==> src/rtl/display_arb_pkg.sv <==
`default_nettype none
// +----------------------------------------------------------------------------+
// | display_arb_pkg : shared constants for the display update arbiter          |
// | Revision 1.0 - initial release                                             |
// +----------------------------------------------------------------------------+
package display_arb_pkg;

  localparam int DEF_DATA_W = 16;

  localparam logic [1:0] SEL_RED   = 2'd0;
  localparam logic [1:0] SEL_GREEN = 2'd1;
  localparam logic [1:0] SEL_SEG   = 2'd2;
  localparam logic [1:0] SEL_ALL   = 2'd3;

  typedef logic [0:0] arb_state_t;
  localparam arb_state_t ST_IDLE  = 1'b0;
  localparam arb_state_t ST_WRITE = 1'b1;

endpackage
`default_nettype wire

==> src/rtl/rr_arb2.sv <==
`default_nettype none
// +----------------------------------------------------------------------------+
// | rr_arb2 : two-way round-robin pick with its pointer register               |
// | Revision 1.0 - initial release                                             |
// +----------------------------------------------------------------------------+
module rr_arb2 (
  input  logic       clk,
  input  logic       rst_n,
  input  logic [1:0] valid,
  input  logic       advance,
  input  logic       granted,
  output logic       winner,
  output logic       any_valid
);

  logic ptr;

  // After a completed grant the other requester gets first refusal.
  always_ff @(posedge clk or negedge rst_n) begin
    if (!rst_n) begin
      ptr <= 1'b0;
    end else if (advance) begin
      ptr <= ~granted;
    end
  end

  assign any_valid = |valid;
  assign winner    = valid[ptr] ? ptr : ~ptr;

endmodule
`default_nettype wire

==> src/rtl/display_update_arbiter.sv <==
`default_nettype none
// +----------------------------------------------------------------------------+
// | display_update_arbiter : round-robin shared indicator writes, vsync-latched |
// | Optional macro ARB_FORCE_UPDATE_EN adds a forced-update timeout.            |
// | Revision 1.0 - initial release                                             |
// +----------------------------------------------------------------------------+
module display_update_arbiter
  import display_arb_pkg::*;
#(
  parameter int DATA_W           = DEF_DATA_W,
  parameter bit VSYNC_ACTIVE_LOW = 1'b1,
  parameter int WD_CYCLES        = 2000000
) (
  input  logic              clk_video,
  input  logic              reset_n,
  input  logic              req0_valid,
  input  logic [1:0]        req0_sel,
  input  logic [DATA_W-1:0] req0_data,
  output logic              req0_ready,
  input  logic              req1_valid,
  input  logic [1:0]        req1_sel,
  input  logic [DATA_W-1:0] req1_data,
  output logic              req1_ready,
  input  logic              vsync,
  output logic [DATA_W-1:0] red_leds,
  output logic [DATA_W-1:0] green_leds,
  output logic [DATA_W-1:0] segments,
  output logic              pending,
  output logic              last_grant
);

  localparam logic VS_ACT = VSYNC_ACTIVE_LOW ? 1'b0 : 1'b1;

  arb_state_t        state;
  logic              win;
  logic              pick;
  logic              any_valid;
  logic              wr_en;
  logic [1:0]        wr_sel;
  logic [DATA_W-1:0] wr_data;
  logic [DATA_W-1:0] shadow_red, shadow_green, shadow_seg;
  logic              vsync_q;
  logic              vs_edge;
  logic              wd_fire;
  logic              copy;

  assign req0_ready = (state == ST_WRITE) && !win && req0_valid;
  assign req1_ready = (state == ST_WRITE) &&  win && req1_valid;
  assign wr_en      = req0_ready | req1_ready;
  assign wr_sel     = win ? req1_sel  : req0_sel;
  assign wr_data    = win ? req1_data : req0_data;

  rr_arb2 u_rr (
    .clk       (clk_video),
    .rst_n     (reset_n),
    .valid     ({req1_valid, req0_valid}),
    .advance   (wr_en),
    .granted   (win),
    .winner    (pick),
    .any_valid (any_valid)
  );

  assign vs_edge = (vsync == VS_ACT) && (vsync_q != VS_ACT);
  // Live registers sample the shadows before any same-cycle write lands.
  assign copy    = pending && (vs_edge || wd_fire);

`ifdef ARB_FORCE_UPDATE_EN
  localparam int WD_W = (WD_CYCLES > 1) ? $clog2(WD_CYCLES) : 1;
  logic [WD_W-1:0] wd_cnt;

  assign wd_fire = pending && (wd_cnt == WD_W'(WD_CYCLES - 1));

  always_ff @(posedge clk_video or negedge reset_n) begin
    if (!reset_n) begin
      wd_cnt <= '0;
    end else if (!pending || vs_edge || wd_fire) begin
      wd_cnt <= '0;
    end else begin
      wd_cnt <= wd_cnt + 1'b1;
    end
  end
`else
  // Timeout absent: only a vsync edge ever publishes the shadows.
  assign wd_fire = (WD_CYCLES < 0);
`endif

  always_ff @(posedge clk_video or negedge reset_n) begin
    if (!reset_n) begin
      state <= ST_IDLE;
      win   <= 1'b0;
    end else if (state == ST_IDLE) begin
      if (any_valid) begin
        state <= ST_WRITE;
        win   <= pick;
      end
    end else begin
      state <= ST_IDLE;
    end
  end

  always_ff @(posedge clk_video or negedge reset_n) begin
    if (!reset_n) begin
      shadow_red   <= '0;
      shadow_green <= '0;
      shadow_seg   <= '0;
      red_leds     <= '0;
      green_leds   <= '0;
      segments     <= '0;
      pending      <= 1'b0;
      last_grant   <= 1'b0;
      vsync_q      <= ~VS_ACT;
    end else begin
      vsync_q <= vsync;
      if (copy) begin
        red_leds   <= shadow_red;
        green_leds <= shadow_green;
        segments   <= shadow_seg;
      end
      if (wr_en) begin
        if (wr_sel == SEL_RED   || wr_sel == SEL_ALL) shadow_red   <= wr_data;
        if (wr_sel == SEL_GREEN || wr_sel == SEL_ALL) shadow_green <= wr_data;
        if (wr_sel == SEL_SEG   || wr_sel == SEL_ALL) shadow_seg   <= wr_data;
        pending    <= 1'b1;
        last_grant <= win;
      end else if (copy) begin
        pending <= 1'b0;
      end
    end
  end

endmodule
`default_nettype wire
==> config.mk <==
export PLATFORM = asap7
export DESIGN_NAME = display_update_arbiter
export DESIGN_NICKNAME = d
export VERILOG_FILES = /design/src/rtl/display_arb_pkg.sv /design/src/rtl/rr_arb2.sv /design/src/rtl/display_update_arbiter.sv
export SDC_FILE = /design/constraint.sdc
export NUM_CORES = 1
export LEC_CHECK = 0
export BUFFER_PORTS_ARGS = -buffer_cell BUFx2_ASAP7_75t_R
export CAP_MARGIN = 20
export CELL_PAD_IN_SITES_DETAIL_PLACEMENT = 0
export CELL_PAD_IN_SITES_GLOBAL_PLACEMENT = 1
export CORE_ASPECT_RATIO = 1.5
export CORE_MARGIN = 1
export CORE_UTILIZATION = 40
export CORNER = BC
export DETAILED_ROUTE_END_ITERATION = 6
export GPL_ROUTABILITY_DRIVEN = 0
export GPL_TIMING_DRIVEN = 0
export PLACE_DENSITY_LB_ADDON = 0.25
export SLEW_MARGIN = 20
export SYNTH_ARGS = -nofsm -noshare
export SYNTH_HDL_FRONTEND = slang
export SYNTH_SLANG_ARGS = --single-unit
==> constraint.sdc <==
# times in ps, capacitances in fF
create_clock -name clk_video -period 520 [get_ports clk_video]
set_input_delay 78 -clock clk_video [delete_from_list [all_inputs] [get_ports clk_video]]
set_output_delay 78 -clock clk_video [all_outputs]
set_load 0.5 [all_outputs]
==> results of run 1 <==
## placed cells by master, fill, tap and decap left out
master,Yosys,layout
NAND2x2,2,2
TIEHIx1,1,102
BUFx6f,5,5
AO32x1,3,3
NOR2x1,1,1
BUFx16f,0,2
BUFx2,9,100
BUFx3,8,9
AO221x1,1,1
BUFx4f,2,2
NAND2x1,102,102
OAI21x1,2,2
AND2x2,18,18
OR2x2,1,1
XNOR2x2,2,2
INVx3,0,1
AND2x4,1,1
AO21x1,18,18
BUFx4,0,9
BUFx12,0,2
DFFASRHQNx1,102,102
OA21x2,97,97
INVx1,53,53
BUFx8,0,2
INVx2,1,1
INVx5,0,2
## flip-flops by register name, summed over array words and instances, names as in the netlist, 16 cells and up
signal,flops
shadow_seg,16
green_leds,16
shadow_green,16
segments,16
red_leds,16
shadow_red,16
## critical path: stages, from the launching register on
cell and delay, ps:
DFFASRHQNx1 59, INVx1 25, AND2x2 26, BUFx2 15
## cells by family after synthesis
group | synth area share, %
simple gates | 16.6
compound gates | 18.2
other cells | 0.0652
buf+inv | 7.00
flops | 57.7
xor+xnor | 0.478
## area by class of cell
cell class              instances  area share, %
plain buffers                  24           2.75
clock buffers                  13           2.06
clock inverters                 3          0.329
inverters                      54           2.82
multi-input cells             248           28.1
flip-flops and latches        102           45.9
well taps                     116           4.02
tie cells                     102           5.30
repair buffers                 94           8.74
## stage by stage
| stage | cells | util [%] | hold slack, ps | cell area [um2] | total power (W) |
|---|---|---|---|---|---|
| 4_1_cts | 756 | 51.1 | 25.9 | 84.2 | 0.00126 |
| 6_report | 756 | 51.1 | 26.3 | 84.2 | 0.00126 |
| 2_1_floorplan | 530 | - | 36.9 | 71.5 | 0.000946 |
| 3_3_place_gp | 738 | 49.5 | 38.0 | 81.5 | 0.00108 |
| 5_1_grt | 756 | 51.1 | 25.2 | 84.2 | 0.00130 |
| 3_5_place_dp | 740 | 49.8 | 38.3 | 82.2 | 0.00108 |
## power by group through the flow
stage	Combinational [W]	Sequential [W]	Clock, W
floorplan	0.000342	0.000604	0
global placement	0.000460	0.000617	0
detailed placement	0.000466	0.000616	0
CTS	0.000469	0.000605	0.000191
global route	0.000489	0.000612	0.000196
finish	0.000463	0.000604	0.000188
## synthesized netlist by cell type
master       number
AND2x2           18
AND2x4            1
AO21x1           18
AO221x1           1
AO32x1            3
BUFx2             9
BUFx3             8
BUFx4f            2
BUFx6f            5
DFFASRHQNx1     102
INVx1            53
INVx2             1
NAND2x1         102
NAND2x2           2
NOR2x1            1
OA21x2           97
OAI21x1           2
OR2x2             1
TIEHIx1           1
XNOR2x2           2
## routing by layer
metal,up-vias,wire length [um],global-route usage [%]
M1,1650,-,-
M2,2475,518,16.1
M3,230,725,16.5
M4,47,111,2.54
M5,0,33,1.98
M6,0,0,0
M7,-,0,0
## worst max path at each step
stage | endpoint | slack [ps] | cells past startpoint
floorplan | shadow_red[10]$_DFFE_PN0P_ | 318 | 7
global placement | vsync_q$_DFF_PN1_ | 261 | 1
detailed placement | shadow_red[2]$_DFFE_PN0P_ | 295 | 8
CTS | req0_ready | 267 | 3
global route | req0_ready | 261 | 3
finish | req0_ready | 268 | 3
==> reports/qor.txt, run 1 <==
max-slew violation count = 0
via density per instance = 5.82
Hold Crit Class = in2reg
Peak VDD IR = 4.15 mV
WL per Instance = 1.84 um
CP Max Fanout = 7
dominant cells by area after synthesis = DFFASRHQNx1 58%, OA21x2 15%, NAND2x1 13%, INVx1 3.5%, AND2x2 2.3%
setup slack after layout = 268 ps
hold endpoint = vsync_q$_DFF_PN1_
minimum clock period = 252 ps
CTS root buffer = BUFx4
H-tree Lvls = 3
critical path class = reg2out
footprint of the multi-input gates = 23.6 um2
via count of the first global-routing pass = 4259
Synth cell types = 20
Internal = 0.000876 W
hold buffer count at cts = 0
grt total ovfl = 0
Reg power frac = 48.1%
mapped cell area = 67.0 um2
Cell Pwr Density = 14900 nW/um2
post-CTS setup buffer count = 0
Initial Utilization = 40.7%
DRT iter0 DRCs = 119
Ant. Diodes = 0
Worst setup SP type = flip-flop
# port buffers = 92
DP HPWL = 1070 um
P_sw = 0.000380 W
Ports = 93
die span in x = 12.6 um
clock skew = 3.65 ps
RR Endpoint = shadow_seg[1]$_DFFE_PN0P_
status = finished, final reports clean
Sw Ratio = 30.3%
Final period util = 48.4%
Arr. time, crit path = 174 ps
r2r startpoint = win$_DFFE_PN0P_
Fmax = 3970 MHz
setup TNS = 0 ps
clock network fraction of total power = 15.0%
clk slew on worst S/H paths = 23 ps
Worst-Skew Late Latency = 49 ps
Worst R2R Path Depth = 7
CTS tree = done
Cells after Synth = 429
share of cells above drive strength 1 = 40.0%
drt drc = 0
reg2reg setup slack = 329 ps
HP Start = vsync
CTS Buffer Depth = 2
row count = 58
vias = 4402
largest net degree at the start of global routing = 44
final setup violation count = 0
YS warnings = 1
die height = 17.9 um
Critical Path RT = 442 ps
Core Region = 165 um2
Slew @ Worst Pin = 61.4 ps
count of state elements after synthesis = 102
FF/Latch Area = 38.7 um2
area leader, netlist = DFFASRHQNx1
Nets = 676
setup repair after global routing missed its margin = no
CTS buffer count = 9
Fin. Hold Viols = 0
Yosys top cell area share = 57.7%
Avg Synthesized Cell Area = 0.156 um2
first-pass GRT wire length = 2200 um
combinational power share = 36.9%
Crit. End Element = output pin
Seq/Total Area, Yosys = 57.7%
Area Growth Syn to Fin = 25.6%
Detail Route Antenna Nets = 0
fillers = 890
Static Leak = 42.1 nW
post_cts resized = 0
Hold Path Depth = 1
worst relative slew slack = 80.8%
first-pass detailed-route iteration total = 3
DP Worst Slack = 295 ps
Max Cap Viol = 0
total track usage = 7.63%
CP startpoint = state$_DFF_PN0_
Die ar. = 224 um2
clock sink count = 102
Post-Route WL = 1390 um
Power figures use the tool's default switching activity.
==> run 2, diff against run 1 <==
==> constraint.sdc (replaced) <==
# times in ps, capacitances in fF
create_clock -name clk_video -period 260 [get_ports clk_video]
set_input_delay 39 -clock clk_video [delete_from_list [all_inputs] [get_ports clk_video]]
set_output_delay 39 -clock clk_video [all_outputs]
set_load 0.5 [all_outputs]
==> run 2 against run 1 <==
  * Clock power grew 100%
  * Global-route usage is essentially flat
  * Non-clock buffer count rose by 5
  * Sequential share of layout area decreased by 0.20 points
  * Die area did not move
  * Final cell count is 0.66% higher
  * Sequential cell count unchanged
  * First-iteration DRC count fell by 3.4%
  * Sequential power up 100%
  * Hold slack worse by 20 ps
  * Largest cell class unchanged
  * Highest routed layer unchanged
==> reports/qor.txt, run 2 (synthesized netlist as in run 1, its figures left out) <==
DP Worst Slack = 74.2 ps
Die ar. = 224 um2
Detail Route Antenna Nets = 0
# port buffers = 92
die height = 17.9 um
grt total ovfl = 0
worst relative slew slack = 80.8%
die span in x = 12.6 um
setup TNS = 0 ps
Design Power = 0.00251 W
CTS root buffer = BUFx4
via count of the first global-routing pass = 4274
Worst setup SP type = flip-flop
DP HPWL = 1070 um
M4 routed WL = 116 um
Worst-Skew Late Latency = 49 ps
M2 WL = 514 um
setup repair after global routing missed its margin = no
routed wl M3 = 727 um
most frequent cells in the layout = 105 x BUFx2, 102 x NAND2x1, 102 x DFFASRHQNx1, 102 x TIEHIx1, 97 x OA21x2
max-slew violation count = 0
Static Leak = 42.3 nW
Critical Path RT = 221 ps
DRT iter0 DRCs = 115
Ports = 93
Initial Utilization = 40.7%
clock sink count = 102
Fmax = 4700 MHz
CTS Buffer Depth = 2
WL per Instance = 1.83 um
total track usage = 7.63%
Reg power frac = 48.1%
Slew @ Worst Pin = 61.4 ps
Nets = 681
H-tree Lvls = 3
Sw Ratio = 30.2%
combinational power share = 36.9%
CTS buffer count = 9
Ant. Diodes = 0
setup slack after layout = 47.3 ps
fillers = 893
critical path class = reg2out
Arr. time, crit path = 174 ps
commonest non-fill, non-tap cell in the layout = BUFx2
drt drc = 0
Final period util = 81.8%
clock network fraction of total power = 15.0%
first-pass GRT wire length = 2200 um
largest net degree at the start of global routing = 44
Hold Slack = 6.65 ps
status = finished, final reports clean
vias = 4413
CP Max Fanout = 7
first-pass detailed-route iteration total = 3
P_sw = 0.000760 W
clk slew on worst S/H paths = 23 ps
Hold Crit Class = in2reg
Core Region = 165 um2
Finished Cell Area = 84.6 um2
Post-Route WL = 1390 um
Area Growth Syn to Fin = 26.2%
final setup violation count = 0
Max Cap Viol = 0
row count = 58
Cell Pwr Density = 29700 nW/um2
clock skew = 3.56 ps
Crit. End Element = output pin
Internal = 0.00175 W
DP Area = 82.2 um2
minimum clock period = 213 ps
Fin. Hold Viols = 0
via density per instance = 5.80
Peak VDD IR = 8.30 mV
CTS tree = done
share of cells above drive strength 1 = 40.5%
[run 2: cell count changes in the layout (fill, tap and decap cells not counted)]
cell	before	now
BUFx2	100	105
[run 2: worst paths after layout]
check                      cells after the start  slack, ps                start                        end
max                                            3         47      state$_DFF_PN0_                 req0_ready
min                                            2          7           req1_valid            win$_DFFE_PN0P_
max reg2reg                                    7         69      win$_DFFE_PN0P_  shadow_seg[7]$_DFFE_PN0P_
min reg2reg                                    1         38  pending$_DFFE_PN0P_        pending$_DFFE_PN0P_
max in group asynchronous                      5        167              reset_n    red_leds[8]$_DFFE_PN0P_
min in group asynchronous                      3         12              reset_n  green_leds[1]$_DFFE_PN0P_
[run 2: power by group through the flow]
stage / Combinational [W] / Clock [W] / Sequential [W]
after global routing: 0.000980 / 0.000393 / 0.00122
after floorplan: 0.000684 / 0 / 0.00121
after global placement: 0.000921 / 0 / 0.00123
after detailed placement: 0.000931 / 0 / 0.00123
final: 0.000928 / 0.000376 / 0.00121
after CTS: 0.000939 / 0.000381 / 0.00121
[run 2: cell type report]
type,instances,area (um2),share of cell area (%)
tie cells,102,4.46,5.27
clock inverters,3,0.277,0.328
multi-input cells,248,23.6,27.9
clock buffers,13,1.74,2.05
inverters,54,2.38,2.81
well taps,116,3.38,4.00
repair buffers,99,7.73,9.14
flip-flops and latches,102,38.7,45.7
plain buffers,24,2.32,2.74
[run 2: per-layer routing]
metal	up-vias	track usage, %	share of wire, %
M2	2469	16.1	37
M7	-	0	0
M4	47	2.54	8.3
M3	237	16.5	52
M5	0	1.95	2.3
M6	0	0	0
M1	1660	-	-
[run 2: metrics by stage]
stage	instances	util [%]
after floorplan	530	-
after global placement	738	49.5
after detailed placement	740	49.8
after CTS	761	51.3
after global routing	761	51.3
final	761	51.3
[run 2: worst max-delay path: stages, from the launching register on]
cell         delay [ps]
DFFASRHQNx1          59
INVx1                25
AND2x2               26
BUFx2                15
[run 2: repair_timing]
action / 4_1_cts / 5_1_grt
hold buffers: 5 / 0
gates resized for setup: 0 / 0
hold endpoints to repair: 18 / 0
setup buffers: 0 / 0
==> run 3, diff against run 2 <==
==> constraint.sdc (replaced) <==
# times in ps, capacitances in fF
create_clock -name clk_video -period 211 [get_ports clk_video]
set_input_delay 31.65 -clock clk_video [delete_from_list [all_inputs] [get_ports clk_video]]
set_output_delay 31.65 -clock clk_video [all_outputs]
set_load 0.5 [all_outputs]
==> run 3 against run 2 <==
  * The flow now finishes with violations (negative hold slack)
  * Combinational power grew 24%
  * Critical path depth up 1
  * Highest routed layer unchanged
  * Global-route usage unchanged
  * Largest cell class unchanged
  * Clock skew shrank 0.24 ps
  * Routed wire length increased by 0.22%
==> reports/qor.txt, run 3 (synthesized netlist as in run 1, its figures left out) <==
setup slack after layout = 10.1 ps
Initial Utilization = 40.7%
Fmax = 4980 MHz
r2r startpoint = win$_DFFE_PN0P_
CTS tree = done
Peak VDD IR = 10.2 mV
WL per Instance = 1.82 um
total track usage = 7.63%
Area Growth Syn to Fin = 26.5%
drt drc = 0
CTS Buffer Depth = 2
grt total ovfl = 0
CTS root buffer = BUFx4
CP max stage cell = DFFASRHQNx1
Post-Route WL = 1390 um
Top delay family on crit path = flip-flops
DP HPWL = 1070 um
Core Region = 165 um2
Hold Crit Class = in2async
Sw Ratio = 30.2%
first-pass GRT wire length = 2200 um
M2 WL = 517 um
first-pass detailed-route iteration total = 3
Cell Pwr Density = 36500 nW/um2
setup repair after global routing missed its margin = no
Ant. Diodes = 0
critical path class = reg2out
DP Area = 82.2 um2
die height = 17.9 um
setup TNS = 0 ps
clock sink count = 102
Nets = 684
Arr. time, crit path = 169 ps
Fin. Hold Viols = 1
Bufs and invs on worst path = 2
Reg power frac = 48.0%
share of cells above drive strength 1 = 40.7%
max-slew violation count = 0
CP Max Fanout = 10
clock skew = 3.33 ps
combinational power share = 37.0%
Worst setup SP type = flip-flop
via count of the first global-routing pass = 4281
Max Cap Viol = 0
row count = 58
DRT iter0 DRCs = 97
Detail Route Antenna Nets = 0
post_cts resized = 0
vias = 4420
Slowest Stage Delay on Critical Path = 52 ps
DP Worst Slack = 26.2 ps
Critical Path RT = 179 ps
violated checks = negative hold slack
CP startpoint = win$_DFFE_PN0P_
final setup violation count = 0
CTS buffer count = 9
routed wl M3 = 729 um
H-tree Lvls = 3
die span in x = 12.6 um
clk slew on worst S/H paths = 22 ps
footprint of the multi-input gates = 23.6 um2
Internal = 0.00216 W
Worst-Skew Late Latency = 49 ps
CP Cell Sequence = BUFx6f -> AND2x4 -> AND2x2 -> BUFx2
# port buffers = 92
status = finished with violations
via density per instance = 5.79
Crit. End Element = output pin
worst relative slew slack = 80.8%
minimum clock period = 201 ps
Finished Cell Area = 84.8 um2
commonest non-fill, non-tap cell in the layout = BUFx2
Final period util = 95.2%
Die ar. = 224 um2
M4 routed WL = 114 um
P_sw = 0.000937 W
Ports = 93
clock network fraction of total power = 14.9%
Slew @ Worst Pin = 61.4 ps
FF/Latch Area = 38.7 um2
Hold Slack = -0.578 ps
Static Leak = 42.5 nW
most frequent cells in the layout = 106 x BUFx2, 102 x NAND2x1, 102 x DFFASRHQNx1, 102 x TIEHIx1, 97 x OA21x2
fillers = 889
largest net degree at the start of global routing = 44
==> run 3: cell types whose count changed in the layout (fill, tap and decap cells not counted), sizes merged <==
cell and change:
BUF +3
==> run 3: worst paths after layout <==
kind | endpoint | slack (ps) | cells after the start
min in group clk_video | vsync_q$_DFF_PN1_ | 5 | 3
hold reg to reg | pending$_DFFE_PN0P_ | 38 | 1
max in group asynchronous | red_leds[8]$_DFFE_PN0P_ | 156 | 4
setup reg to reg | shadow_seg[7]$_DFFE_PN0P_ | 20 | 7
setup / recovery | req0_ready | 10 | 4
hold / removal | green_leds[6]$_DFFE_PN0P_ | -0.6 | 3
==> run 3: worst min-delay path, stage by stage <==
cell and delay (ps):
BUFx2 10, BUFx3 13, BUFx16f 18
==> run 3: power by group through the flow <==
stage / sequential [W] / clock, W / combinational [W]
floorplan: 0.00149 / 0 / 0.000842
global placement: 0.00152 / 0 / 0.00113
detailed placement: 0.00152 / 0 / 0.00115
CTS: 0.00149 / 0.000470 / 0.00116
global route: 0.00151 / 0.000484 / 0.00121
finish: 0.00149 / 0.000463 / 0.00115
==> run 3: routing by layer <==
layer | GRT usage, % | up-vias | share of wire, %
M1 | - | 1666 | -
M2 | 16.1 | 2480 | 37
M3 | 16.5 | 227 | 52
M4 | 2.52 | 47 | 8.2
M5 | 1.95 | 0 | 2.3
M6 | 0 | 0 | 0
M7 | 0 | - | 0
==> run 3: layout make-up <==
class | instances | share of cell area, %
Buffer | 24 | 2.73
Inverter | 54 | 2.80
Multi-Input combinational cell | 248 | 27.9
Clock inverter | 3 | 0.327
Sequential cell | 102 | 45.6
Timing Repair Buffer | 102 | 9.40
Tap cell | 116 | 3.99
Tie cell | 102 | 5.26
Clock buffer | 13 | 2.05
==> run 3: repair_timing <==
action,CTS,global route
hold buffers,6,0
setup buffers,0,2
setup endpoints to repair,0,1
hold endpoints to repair,21,0
==> run 3: metrics by stage <==
| stage | cells | power (W) | utilization [%] |
|---|---|---|---|
| 2_1_floorplan | 530 | 0.00233 | - |
| 3_3_place_gp | 738 | 0.00265 | 49.5 |
| 3_5_place_dp | 740 | 0.00266 | 49.8 |
| 4_1_cts | 762 | 0.00312 | 51.3 |
| 5_1_grt | 764 | 0.00320 | 51.4 |
| 6_report | 764 | 0.00310 | 51.4 |
